$ cat src/rtl/signed_acc_pkg.sv
// rtl/signed_acc_pkg.sv - shared state encoding and default parameters
package signed_acc_pkg;

  typedef enum logic [1:0] {
    IDLE  = 2'd0,
    ACCUM = 2'd1,
    DONE  = 2'd2
  } state_t;

  localparam int DEF_ACC_W     = 8;
  localparam int DEF_FRAME_LEN = 4;

endpackage

$ cat src/rtl/signed_sum_accum_if.sv
// rtl/signed_sum_accum_if.sv - beat input / frame result handshake bundle
interface signed_sum_accum_if
  import signed_acc_pkg::*;
#(
  parameter int ACC_W = DEF_ACC_W
);
  logic             in_valid;
  logic             in_ready;
  logic [4:0]       in_sum;
  logic             in_ovf;
  logic             flush;
  logic             out_valid;
  logic             out_ready;
  logic [ACC_W-1:0] out_acc;
  logic [7:0]       out_count;
  logic             out_sat;
  logic             out_ovf;

  modport master (
    output in_valid, in_sum, in_ovf, flush, out_ready,
    input  in_ready, out_valid, out_acc, out_count, out_sat, out_ovf
  );

  modport slave (
    input  in_valid, in_sum, in_ovf, flush, out_ready,
    output in_ready, out_valid, out_acc, out_count, out_sat, out_ovf
  );
endinterface

$ cat src/rtl/signed_sum_accum_sat_add.sv
// rtl/signed_sum_accum_sat_add.sv - combinational W-bit signed add clamped to range
module sat_add #(
  parameter int W = 8
) (
  input  logic [W-1:0] a,
  input  logic [W-1:0] b,
  output logic [W-1:0] sum,
  output logic         sat
);
  logic [W:0] wide;

  assign wide = {a[W-1], a} + {b[W-1], b};

  // Overflow shows up as disagreement between the guard bit and the W-bit sign.
  always_comb begin
    sum = wide[W-1:0];
    sat = 1'b0;
    if (wide[W] != wide[W-1]) begin
      sat = 1'b1;
      sum = wide[W] ? {1'b1, {(W-1){1'b0}}} : {1'b0, {(W-1){1'b1}}};
    end
  end
endmodule

$ cat src/rtl/signed_sum_accum.sv
// rtl/signed_sum_accum.sv - frames signed adder sums into a saturated total with sticky flags
module signed_sum_accum
  import signed_acc_pkg::*;
#(
  parameter int ACC_W     = DEF_ACC_W,
  parameter int FRAME_LEN = DEF_FRAME_LEN
) (
  input logic               clk,
  input logic               rst,
  signed_sum_accum_if.slave bus
);
  localparam logic [7:0] LAST = 8'(FRAME_LEN);

  state_t           state;
  state_t           state_nx;
  logic [ACC_W-1:0] acc;
  logic [7:0]       count;
  logic             sat_st;
  logic             ovf_st;
  logic             accept;
  logic [ACC_W-1:0] beat_ext;
  logic [ACC_W-1:0] add_sum;
  logic             add_sat;

  assign accept   = bus.in_valid && bus.in_ready;
  assign beat_ext = {{(ACC_W-5){bus.in_sum[4]}}, bus.in_sum};

  sat_add #(.W(ACC_W)) u_sat_add (
    .a  (acc),
    .b  (beat_ext),
    .sum(add_sum),
    .sat(add_sat)
  );

  always_ff @(posedge clk or posedge rst) begin
    if (rst) state <= IDLE;
    else     state <= state_nx;
  end

  always_comb begin
    state_nx = state;
    case (state)
      IDLE: begin
        if (accept && (LAST == 8'd1 || bus.flush)) state_nx = DONE;
        else if (accept)                          state_nx = ACCUM;
      end
      ACCUM: begin
        // Flush alone closes the frame; a beat in the same cycle is folded in first.
        if (bus.flush || (accept && (count + 8'd1) == LAST)) state_nx = DONE;
      end
      DONE: begin
        if (bus.out_ready) state_nx = IDLE;
      end
      default: state_nx = IDLE;
    endcase
  end

  always_comb begin
    bus.in_ready  = (state != DONE);
    bus.out_valid = (state == DONE);
  end

  always_ff @(posedge clk or posedge rst) begin
    if (rst) begin
      acc    <= '0;
      count  <= '0;
      sat_st <= 1'b0;
      ovf_st <= 1'b0;
    end else if (accept) begin
      if (state == IDLE) begin
        acc    <= beat_ext;
        count  <= 8'd1;
        sat_st <= 1'b0;
        ovf_st <= bus.in_ovf;
      end else begin
        acc    <= add_sum;
        count  <= count + 8'd1;
        sat_st <= sat_st | add_sat;
        ovf_st <= ovf_st | bus.in_ovf;
      end
    end
  end

  // Totals are only touched on accepted beats, so they stay frozen throughout DONE.
  assign bus.out_acc   = acc;
  assign bus.out_count = count;
  assign bus.out_sat   = sat_st;
  assign bus.out_ovf   = ovf_st;
endmodule

$ cat src/flat_wrapper.sv
// flat-port wrapper written by rule: the top's interface ports become plain ports
module signed_sum_accum_flat import signed_acc_pkg::*;
#(
  parameter int ACC_W     = DEF_ACC_W,
  parameter int FRAME_LEN = DEF_FRAME_LEN
)
  (clk, rst, bus_in_valid, bus_in_sum, bus_in_ovf, bus_flush, bus_out_ready, bus_in_ready, bus_out_valid, bus_out_acc, bus_out_count, bus_out_sat, bus_out_ovf);
  signed_sum_accum_if #(.ACC_W(ACC_W)) bus_i ();
  input logic clk;
  input logic rst;
  input wire logic [$bits(bus_i.in_valid)-1:0] bus_in_valid;
  input wire logic [$bits(bus_i.in_sum)-1:0] bus_in_sum;
  input wire logic [$bits(bus_i.in_ovf)-1:0] bus_in_ovf;
  input wire logic [$bits(bus_i.flush)-1:0] bus_flush;
  input wire logic [$bits(bus_i.out_ready)-1:0] bus_out_ready;
  output wire logic [$bits(bus_i.in_ready)-1:0] bus_in_ready;
  output wire logic [$bits(bus_i.out_valid)-1:0] bus_out_valid;
  output wire logic [$bits(bus_i.out_acc)-1:0] bus_out_acc;
  output wire logic [$bits(bus_i.out_count)-1:0] bus_out_count;
  output wire logic [$bits(bus_i.out_sat)-1:0] bus_out_sat;
  output wire logic [$bits(bus_i.out_ovf)-1:0] bus_out_ovf;
  assign bus_i.in_valid = bus_in_valid;
  assign bus_i.in_sum = bus_in_sum;
  assign bus_i.in_ovf = bus_in_ovf;
  assign bus_i.flush = bus_flush;
  assign bus_i.out_ready = bus_out_ready;
  assign bus_in_ready = bus_i.in_ready;
  assign bus_out_valid = bus_i.out_valid;
  assign bus_out_acc = bus_i.out_acc;
  assign bus_out_count = bus_i.out_count;
  assign bus_out_sat = bus_i.out_sat;
  assign bus_out_ovf = bus_i.out_ovf;
  signed_sum_accum #(.ACC_W(ACC_W), .FRAME_LEN(FRAME_LEN)) u_core (.clk(clk), .rst(rst), .bus(bus_i));
endmodule
$ cat config.mk
export PLATFORM = ihp-sg13g2
export DESIGN_NAME = signed_sum_accum_flat
export DESIGN_NICKNAME = d
export VERILOG_FILES = /design/src/rtl/signed_acc_pkg.sv /design/src/rtl/signed_sum_accum_if.sv /design/src/rtl/signed_sum_accum_sat_add.sv /design/src/rtl/signed_sum_accum.sv /design/src/flat_wrapper.sv
export SDC_FILE = /design/constraint.sdc
export NUM_CORES = 1
export LEC_CHECK = 0
export BUFFER_PORTS_ARGS = -buffer_cell sg13g2_buf_2
export CAP_MARGIN = 40
export CORE_UTILIZATION = 35
export DETAILED_ROUTE_END_ITERATION = 6
export PLACE_DENSITY = 0.65
export SLEW_MARGIN = 0
export SYNTH_ARGS = -nofsm -noshare
export SYNTH_HDL_FRONTEND = slang
export SYNTH_SLANG_ARGS = --single-unit
export TNS_END_PERCENT = 5
$ cat constraint.sdc
create_clock -name clk -period 1.9 [get_ports clk]
set_input_delay 0.285 -clock clk [delete_from_list [all_inputs] [get_ports clk]]
set_output_delay 0.285 -clock clk [all_outputs]
set_load 0.01 [all_outputs]
==> results of run 1 <==
state kept, by name, summed over array words and instances, names as in the netlist:
name,count
u_core.bus.out_acc,8
u_core.bus.out_count,8
u_core.state,2
u_core.bus.out_ovf,1
u_core.bus.out_sat,1
power groups by stage:
stage / Sequential, uW / Clock, uW / Combinational, uW
6_report: 890 / 192 / 691
4_1_cts: 890 / 197 / 698
2_1_floorplan: 885 / 0 / 463
3_3_place_gp: 892 / 0 / 691
5_1_grt: 910 / 213 / 775
3_5_place_dp: 896 / 0 / 695
metrics by stage:
| stage | hold WS, ns | instances | instance area (um2) | total power, uW | setup WS (ns) |
|---|---|---|---|---|---|
| after floorplan | 0.2775 | 196 | 2616 | 1347 | 0.4887 |
| after global placement | 0.2809 | 234 | 2939 | 1582 | 0.4176 |
| after detailed placement | 0.2885 | 234 | 2939 | 1591 | 0.3993 |
| after CTS | 0.2866 | 239 | 3012 | 1785 | 0.4728 |
| after global routing | 0.2898 | 239 | 3012 | 1899 | 0.3176 |
| final | 0.2919 | 239 | 3012 | 1774 | 0.4649 |
cell usage after synthesis (all sizes together) (7+ instances only):
library cell and count:
inv 19, a221oi 7, a21oi 14, nand2b 10, dfrbpq 20, a22oi 11, nand2 21, nor3 11
buf 9, nor2 9, o21ai 21, or2 7, nand3 8
logic make-up (layout without fill, tap and decap cells):
group | Yosys count | in the layout | synth area share
simple gates | 85 | 85 | 0.2885
compound gates | 56 | 56 | 0.2204
buf+inv | 28 | 71 | 0.06728
flops | 20 | 20 | 0.3745
xor+xnor | 5 | 5 | 0.02774
mux | 2 | 2 | 0.02150
worst min-delay path by stage:
stage                                               from                                 to  cells past startpoint
after floorplan              u_core.state[0]$_DFFE_PP0P_     u_core.bus.out_ovf$_DFFE_PP0P_                      2
after global placement    u_core.bus.out_sat$_DFFE_PP0P_     u_core.bus.out_sat$_DFFE_PP0P_                      2
after detailed placement  u_core.bus.out_sat$_DFFE_PP0P_     u_core.bus.out_sat$_DFFE_PP0P_                      2
after CTS                                  bus_in_sum[0]  u_core.bus.out_acc[0]$_DFFE_PP0P_                      3
after global routing                           bus_flush        u_core.state[0]$_DFFE_PP0P_                      4
final                                          bus_flush        u_core.state[0]$_DFFE_PP0P_                      4
layout make-up:
| type | count | area [um2] |
|---|---|---|
| fillers | 472 | 4133 |
| multi-input cells | 148 | 1461 |
| flip-flops and latches | 20 | 979.8 |
| repair buffers | 47 | 395.5 |
| inverters | 19 | 103.4 |
| clock buffers | 5 | 72.58 |
worst min-delay path, stage by stage:
cell	delay, ns
buf_2	0.06
nor2_1	0.04
o21ai_1	0.04
a21oi_1	0.03
per-layer routing:
metal,vias to the layer above,share of wire
Metal5,-,0.00057
Metal3,18,0.48
Metal2,651,0.51
Metal1,795,-
Metal4,2,0.0070
==> metrics.cfg, run 1 <==
[detailed_routing]
metal4_length_um=37
via_per_inst=6.134
dr_wl_metal3_mm=2.537
drt-total-wl_mm=5.300
drtPass1Iterations=4
num_vias=1466
final_antenna_net_count=0
wl_per_cell_um=22.18
drc=0
wl_metal2_mm=2.721
drt-initial-drc-count=93

[worst_setup_path]
setup.worst_path.start=u_core.bus.out_acc[1]$_DFFE_PP0P_
cp_num_buf_inv=1
crit_path_end=u_core.bus.out_acc[6]$_DFFE_PP0P_
r2r_slack_ns=0.46
timing_worst_setup_path_type=reg2reg
r2r-start=u_core.bus.out_acc[1]$_DFFE_PP0P_
slowest_delay_ns=0.26
arrival_ns=1.51
crit_family=compound AO/OA/AOI/OAI gates
critPathCaptureType=flop
cp_max_fo=8
worst-r2r-cell-count=7
crit_slowest_cell=dfrbpq_1
crit_required_ns=1.97
cp.depth=7
startpoint_type=flop
r2r-end=u_core.bus.out_acc[6]$_DFFE_PP0P_
cp_cell_sequence=nand3_1 > a221oi_1 > o21ai_1 > buf_1 > a21o_1 > a221oi_1 > o21ai_1

[layout]
fin_util=0.4215
syn2layout_area_growth_pct=15.12
final_layout_size_suffix_gt1_frac=0.1590
antenna_cells=0
final_common_cell=buf_2
layout_common_cells=30 x buf_2, 21 x nand2_1, 21 x o21ai_1
nNetsFinal=252

[run_status]
status=complete, no violations

[global_routing]
antenna_found_initial=0
grt-ovfl-total=0
grt_max_degree=9
grt_pass1_wl_mm=8.524
grt_util_metal3=0.08634
grt_use_metal2=0.1202
grt_pass1_vias=1539
grt_most_used_layer=Metal2
grt_usage=0.05071
grtUsagemetal4=0

[floorplanning]
die_x_um=121.5
io_pins=31
die_h_um=121.5
initial_core_util=0.3662
row_count=22
dieArea_um2=14750
core_area_um2=7145
taps=0

[timing]
report.final.slew_viol_count=0
finalClockSkew_ns=0.005020
hold_viol=0
fin_crit_ns=1.435
setup_violations=0
relSlewSlack=0.8786
fmax_mhz=696.8
worst_pin_slew_ns=0.3043
rsz0062_at_grt=false
drv_fanout=0
fin_tns_setup_ns=0
fin_crit_sh=0.7553

[clock_tree]
cts-buffers-inserted=5
postCtsSetupRepairBufs=0
cts_hold_buf=0
cts_sinks=20
cts.htree.levels=2
cts_resized=0
clkTransAtPathRegs_ns=0.04
tritoncts=done
clk_latency_ns=0.19
clock_path_buffers=2
cts_root_buf=buf_4

[power_and_ir_drop]
power_density_nw_per_um2=588.9
vdd_drop_max_mv=3.197
combinationalPowerShare=0.390
seqPwrFrac=0.502
p_int_uw=1179
clock_power_share=0.108
p_switching_uw=594.5
p_sw_frac=0.3351
leakage_uw=0.2664

[synthesis]
synth_area_leaders=dfrbpq_1 37%, o21ai_1 7.3%, nand2_1 5.8%
synth_ff_type=dfrbpq_1
ys_ff_latch=20
syn_area_um2=2616
synth_top_area_frac=0.3745
yosys.area.top_type=dfrbpq_1
syn_nets=207
synthesis.instances=196
ys_types=28
ys_seq_area_frac=0.3745
yosys_warnings=1
synth_area_per_cell_um2=13.35

[placement]
portBuffers=30
globalplace.congestion=0.4864
dp_hpwl_mm=4.236

[min_path]
holdCritPathClass=in2reg

[job]
cap_viol_max_count=0

Power figures use the tool's default switching activity.
==> run 2: changes to the inputs <==
--- a/config.mk
+++ b/config.mk
@@ -9,7 +9,7 @@
 export CAP_MARGIN = 40
 export CORE_UTILIZATION = 35
 export DETAILED_ROUTE_END_ITERATION = 6
-export PLACE_DENSITY = 0.65
+export PLACE_DENSITY = 0.67
 export SLEW_MARGIN = 0
 export SYNTH_ARGS = -nofsm -noshare
 export SYNTH_HDL_FRONTEND = slang
==> constraint.sdc (replaced) <==
create_clock -name clk -period 1.18 [get_ports clk]
set_input_delay 0.177 -clock clk [delete_from_list [all_inputs] [get_ports clk]]
set_output_delay 0.177 -clock clk [all_outputs]
set_load 0.01 [all_outputs]
==> run 2 against run 1 <==
The run now ends with setup timing unresolved; sequential power rose by 52%; final area increased by 7.7%; worst hold slack worse by 0.11 ns; clock skew decreased by 0.0039 ns; critical endpoint is now u_core.bus.out_acc[5]$_DFFE_PP0P_; largest cell class unchanged; largest power group is now combinational cells.
==> metrics.cfg, run 2 (same netlist as run 1, synthesis figures left out) <==
[layout]
final_common_cell=buf_1
seq_area_um2=985.2
n_fill_cell=470
syn2layout_area_growth_pct=23.92
fin_cells=268
multi_input_area_um2=1466
final_layout_size_suffix_gt1_frac=0.1791
nNetsFinal=278
layout_common_cells=41 x buf_1, 35 x buf_2, 21 x o21ai_1
antenna_cells=0

[power_and_ir_drop]
power_density_nw_per_um2=943.9
seqPwrFrac=0.442
p_sw_frac=0.3361
finalPower_uw=3060
leakage_uw=0.2536
clock_power_share=0.111
combinationalPowerShare=0.447
p_int_uw=2031
vdd_drop_max_mv=5.418
p_switching_uw=1029

[floorplanning]
initial_core_util=0.3662
die_x_um=121.5
io_pins=31
dieArea_um2=14750
taps=0
row_count=22
core_area_um2=7145
die_h_um=121.5

[min_path]
hold_path_end=u_core.state[0]$_DFFE_PP0P_
min-delay-start=bus_flush
holdCritPathClass=in2reg
hold_depth=4

[global_routing]
antenna_found_initial=0
grt_max_degree=9
grt_usage=0.05748
grt_pass1_wl_mm=9.482
grt-ovfl-total=0
grt_pass1_vias=1624

[worst_setup_path]
crit_family=compound AO/OA/AOI/OAI gates
cp_num_buf_inv=2
crit_slowest_cell=mux4_1
critPathCaptureType=flop
r2r-end=u_core.bus.out_acc[5]$_DFFE_PP0P_
crit_required_ns=1.25
cp_cell_sequence=a21oi_1 > a221oi_1 > o21ai_1 > buf_2 > buf_1 > nand3_1 > mux4_1 > o21ai_1
startpoint_type=flop
arrival_ns=1.31
cp_common_cell=o21ai_1
cp_max_fo=8
r2r_slack_ns=-0.07
r2r-start=u_core.bus.out_acc[0]$_DFFE_PP0P_
cp.depth=8
slowest_delay_ns=0.21
timing_worst_setup_path_type=reg2reg
worst-r2r-cell-count=8

[timing]
setup_ws_ns=-0.06542
hold_viol=0
worst_pin_slew_ns=0.2658
rsz0062_at_grt=true
finalClockSkew_ns=0.001160
setup_violations=7
fmax_mhz=802.9
fin_crit_sh=1.055
drv_fanout=0
report.final.slew_viol_count=0
fin_crit_ns=1.245
relSlewSlack=0.8940

[clock_tree]
cts_sinks=20
cts-buffers-inserted=5
clkTransAtPathRegs_ns=0.04
tritoncts=done
postCtsSetupRepairBufs=0
cts.htree.levels=2
clock_path_buffers=2
cts_root_buf=buf_4
clk_latency_ns=0.19

[detailed_routing]
drc=0
drt-total-wl_mm=5.744
drt-initial-drc-count=84
num_vias=1588
drtPass1Iterations=4
wl_per_cell_um=21.43
final_antenna_net_count=0
via_per_inst=5.925

[placement]
place_inst=260
dp_hpwl_mm=4.635
globalplace.congestion=0.4844
portBuffers=30

[job]
cap_viol_max_count=0

[run_status]
status=finished, violations left
violations=setup timing

==> run 2: cell types whose count changed in the layout (fill, tap and decap cells not counted), moves of 3 or more <==
cell / delta
buf_1: +24
buf_2: +5
dfrbpq_1: -3
dfrbpq_2: +3
==> run 2: tightest hold or removal path: cells and delay by family <==
family / cells / cell delay (ns)
and+or+nand+nor: 1 / 0.04
AOI/OAI and AO/OA: 2 / 0.07
buffers and inverters: 1 / 0.06
==> run 2: how the worst max path moves through the flow <==
stage	slack, ns	endpoint	start
global route	-0.20	u_core.bus.out_acc[5]$_DFFE_PP0P_	u_core.bus.out_acc[0]$_DFFE_PP0P_
detailed placement	-0.10	u_core.bus.out_acc[5]$_DFFE_PP0P_	bus_in_sum[0]
CTS	-0.06	u_core.bus.out_acc[5]$_DFFE_PP0P_	u_core.bus.out_acc[0]$_DFFE_PP0P_
finish	-0.07	u_core.bus.out_acc[5]$_DFFE_PP0P_	u_core.bus.out_acc[0]$_DFFE_PP0P_
global placement	-0.06	u_core.bus.out_acc[5]$_DFFE_PP0P_	bus_in_sum[0]
floorplan	-0.13	u_core.bus.out_acc[5]$_DFFE_PP0P_	u_core.bus.out_acc[0]$_DFFE_PP0P_
==> run 2: repair_timing <==
item                                    in CTS  in global routing
gates resized for setup                      1                  2
pin swaps                                    4                  2
hold buffers                                 0                  0
endpoints found under the setup margin       8                 16
==> run 2: cell type report <==
cell class | count | area share
Multi-Input combinational cell | 148 | 0.4522
Clock buffer | 8 | 0.02910
Inverter | 19 | 0.03190
Sequential cell | 20 | 0.3039
Timing Repair Buffer | 73 | 0.1830
==> run 2: power groups by stage <==
stage / clock, uW / sequential, uW / combinational, uW
after floorplan: 0 / 1430 / 746
after global placement: 0 / 1360 / 1330
after detailed placement: 0 / 1370 / 1350
after CTS: 354 / 1360 / 1360
after global routing: 385 / 1380 / 1510
final: 341 / 1350 / 1370
==> run 2: metal layers <==
metal	up-vias	global-route usage	wire length, um
Metal1	850	-	-
Metal2	708	0.1399	2930
Metal3	30	0.09455	2638
Metal4	0	0.0006462	175
Metal5	-	0	0
==> run 2: metrics by stage <==
step / worst slack, ns / utilization / cell area [um2] / TNS, ns / hold WS, ns
floorplan: -0.1298 / - / 2622 / -0.3711 / 0.2775
global placement: -0.06119 / 0.4396 / 3141 / -0.3225 / 0.2791
detailed placement: -0.1027 / 0.4396 / 3141 / -0.6263 / 0.2800
CTS: -0.05964 / 0.4533 / 3239 / -0.2281 / 0.1738
global route: -0.1989 / 0.4538 / 3242 / -1.414 / 0.1805
finish: -0.06542 / 0.4538 / 3242 / -0.2336 / 0.1866
==> run 3: changes to the inputs <==
--- a/config.mk
+++ b/config.mk
@@ -9,9 +9,10 @@
 export CAP_MARGIN = 40
 export CORE_UTILIZATION = 35
 export DETAILED_ROUTE_END_ITERATION = 6
-export PLACE_DENSITY = 0.67
+export PLACE_DENSITY = 0.68
 export SLEW_MARGIN = 0
 export SYNTH_ARGS = -nofsm -noshare
 export SYNTH_HDL_FRONTEND = slang
+export SYNTH_HIERARCHICAL = 1
 export SYNTH_SLANG_ARGS = --single-unit
 export TNS_END_PERCENT = 5
==> run 3 against run 2 <==
Highest routed layer unchanged; synthesized cell count down 13%; largest power group is now sequential cells; die area down 4.2%; the flow still finishes with violations (setup timing); final area down 3.4%.
==> metrics.cfg, run 3 <==
[worst_setup_path]
critPathCaptureType=flop
cp_max_fo=8
startpoint_type=flop
crit_slowest_cell=dfrbpq_2
crit_required_ns=1.25
crit_family=compound AO/OA/AOI/OAI gates
cp_num_buf_inv=2
slowest_delay_ns=0.20
arrival_ns=1.46
timing_worst_setup_path_type=reg2reg
cp_cell_sequence=nand3_1 > a221oi_1 > buf_2 > or3_1 > a221oi_1 > buf_2 > nor2_2 > nand2b_2 > o21ai_1 > o21ai_1 > a22oi_1

[timing]
relSlewSlack=0.9095
hold_viol=0
drv_fanout=0
finalClockSkew_ns=0.004561
setup_ws_ns=-0.2119
fin_crit_ns=1.392
setup_violations=9
fmax_mhz=718.4
whs_ns=0.1032
fin_crit_sh=1.180
report.final.slew_viol_count=0
rsz0062_at_grt=true
worst_pin_slew_ns=0.2270
fin_tns_setup_ns=-1.629

[global_routing]
grt_max_degree=9
grt-ovfl-total=0
antenna_found_initial=0
grt_usage=0.05219
grt_pass1_vias=1529
grt_pass1_wl_mm=8.575

[synthesis]
synth_area_per_cell_um2=14.41
synth_most_common_cell=o21ai_1
syn_area_um2=2464
synth_commonest_cells=21 x o21ai_1, 20 x dfrbpq_1, 16 x inv_1, 16 x nor2_1, 14 x a22oi_1
yosys_warnings=5
synth_area_leaders=dfrbpq_1 40%, o21ai_1 7.7%, xnor2_1 7.1%
synth_ff_type=dfrbpq_1
synth_top_area_frac=0.3977
ys_ff_latch=20
yosys.area.top_type=dfrbpq_1
synthesis.instances=171
syn_nets=182
ys_seq_area_frac=0.3977
ys_types=30

[layout]
fin_cells=247
layout_common_cells=40 x buf_1, 34 x buf_2, 21 x o21ai_1
syn2layout_area_growth_pct=27.10
final_common_cell=buf_1
antenna_cells=0
final_layout_size_suffix_gt1_frac=0.1984
n_fill_cell=432
nNetsFinal=257

[detailed_routing]
metal4_length_um=76
drt-total-wl_mm=5.144
dr_wl_metal3_mm=2.427
wl_per_cell_um=20.83
drtPass1Iterations=4
via_per_inst=5.830
drt-initial-drc-count=80
drc=0
final_antenna_net_count=0
wl_metal2_mm=2.640
num_vias=1440

[power_and_ir_drop]
p_sw_frac=0.3201
vdd_drop_max_mv=7.239
seqPwrFrac=0.459
combinationalPowerShare=0.414
p_int_uw=1864
power_density_nw_per_um2=875.3
leakage_uw=0.2276
p_switching_uw=877.3
clock_power_share=0.127

[placement]
globalplace.congestion=0.5187
portBuffers=30
place_inst=233
dp_hpwl_mm=3.933

[clock_tree]
cts_hold_buf=0
cts_sinks=20
clock_path_buffers=2
clk_latency_ns=0.19
cts_root_buf=buf_4
clkTransAtPathRegs_ns=0.05
cts.htree.levels=2
tritoncts=done
cts-buffers-inserted=5

[floorplanning]
die_x_um=118.9
initial_core_util=0.3716
taps=0
die_h_um=118.9
core_area_um2=6630
row_count=21
io_pins=31
dieArea_um2=14140

[job]
cap_viol_max_count=0

[run_status]
status=finished, violations left
violations=setup timing

[min_path]
holdCritPathClass=in2reg

## run 3: through the flow
step / util / setup slack (ns) / area (um2) / total power, uW
after floorplan: - / -0.1989 / 2466 / 1945
after global placement: 0.4475 / -0.3241 / 2967 / 2328
after detailed placement: 0.4475 / -0.3320 / 2967 / 2339
after CTS: 0.4693 / -0.2209 / 3112 / 2730
after global routing: 0.4724 / -0.3122 / 3132 / 2938
final: 0.4724 / -0.2119 / 3132 / 2741
## run 3: final cells by class
class                           count  area, um2  share of cell area
Multi-Input combinational cell    130       1366              0.4363
Clock buffer                        8      94.35             0.03013
Timing Repair Buffer               72      591.5              0.1889
Sequential cell                    20      981.6              0.3134
Inverter                           17      97.98             0.03129
## run 3: power groups by stage
stage	Combinational (uW)	Sequential (uW)	Clock [uW]
CTS	1120	1260	355
finish	1140	1260	348
detailed placement	1070	1270	0
global route	1280	1280	384
global placement	1070	1260	0
floorplan	631	1310	0
## run 3: path summary, 6_finish.rpt
path | from | end | slack, ns | cells after the start
setup / recovery | u_core/bus.out_acc[0]$_DFFE_PP0P_ | u_core/bus.out_acc[6]$_DFFE_PP0P_ | -0.21 | 11
hold / removal | bus_flush | u_core/state[0]$_DFFE_PP0P_ | 0.10 | 2
setup reg to reg | u_core/bus.out_acc[0]$_DFFE_PP0P_ | u_core/bus.out_acc[6]$_DFFE_PP0P_ | -0.21 | 11
hold reg to reg | u_core/bus.out_ovf$_DFFE_PP0P_ | u_core/bus.out_ovf$_DFFE_PP0P_ | 0.30 | 2
max in group asynchronous | rst | u_core/bus.out_count[4]$_DFFE_PP0P_ | 0.64 | 3
min in group asynchronous | rst | u_core/bus.out_count[2]$_DFFE_PP0P_ | 0.33 | 2
## run 3: cell families (layout without fill, tap and decap cells)
family          after synthesis  after routing  share of synthesized area
xor+xnor                     17             17                     0.1002
buf+inv                      21             97                    0.05524
mux                           1              1                   0.007365
compound gates               54             54                     0.2207
flops                        20             20                     0.3977
simple gates                 58             58                     0.2188
## run 3: timing repair
action	CTS	global route
endpoints found under the setup margin	9	9
setup buffers	4	2
resized for setup	4	2
pin swaps	5	4
## run 3: per-layer routing
metal / up-vias / GRT usage / share of wire
Metal1: 774 / - / -
Metal2: 643 / 0.1199 / 0.51
Metal3: 23 / 0.09184 / 0.47
Metal4: 0 / 0 / 0.015
Metal5: - / 0 / 0
## run 3: worst reg2reg max path, stage by stage (launching register included)
cell and delay [ns]:
dfrbpq_2 0.20, nand3_1 0.11, a221oi_1 0.14, buf_2 0.12, or3_1 0.08, a221oi_1 0.09
buf_2 0.11, nor2_2 0.06, nand2b_2 0.13, o21ai_1 0.08, o21ai_1 0.08, a22oi_1 0.08
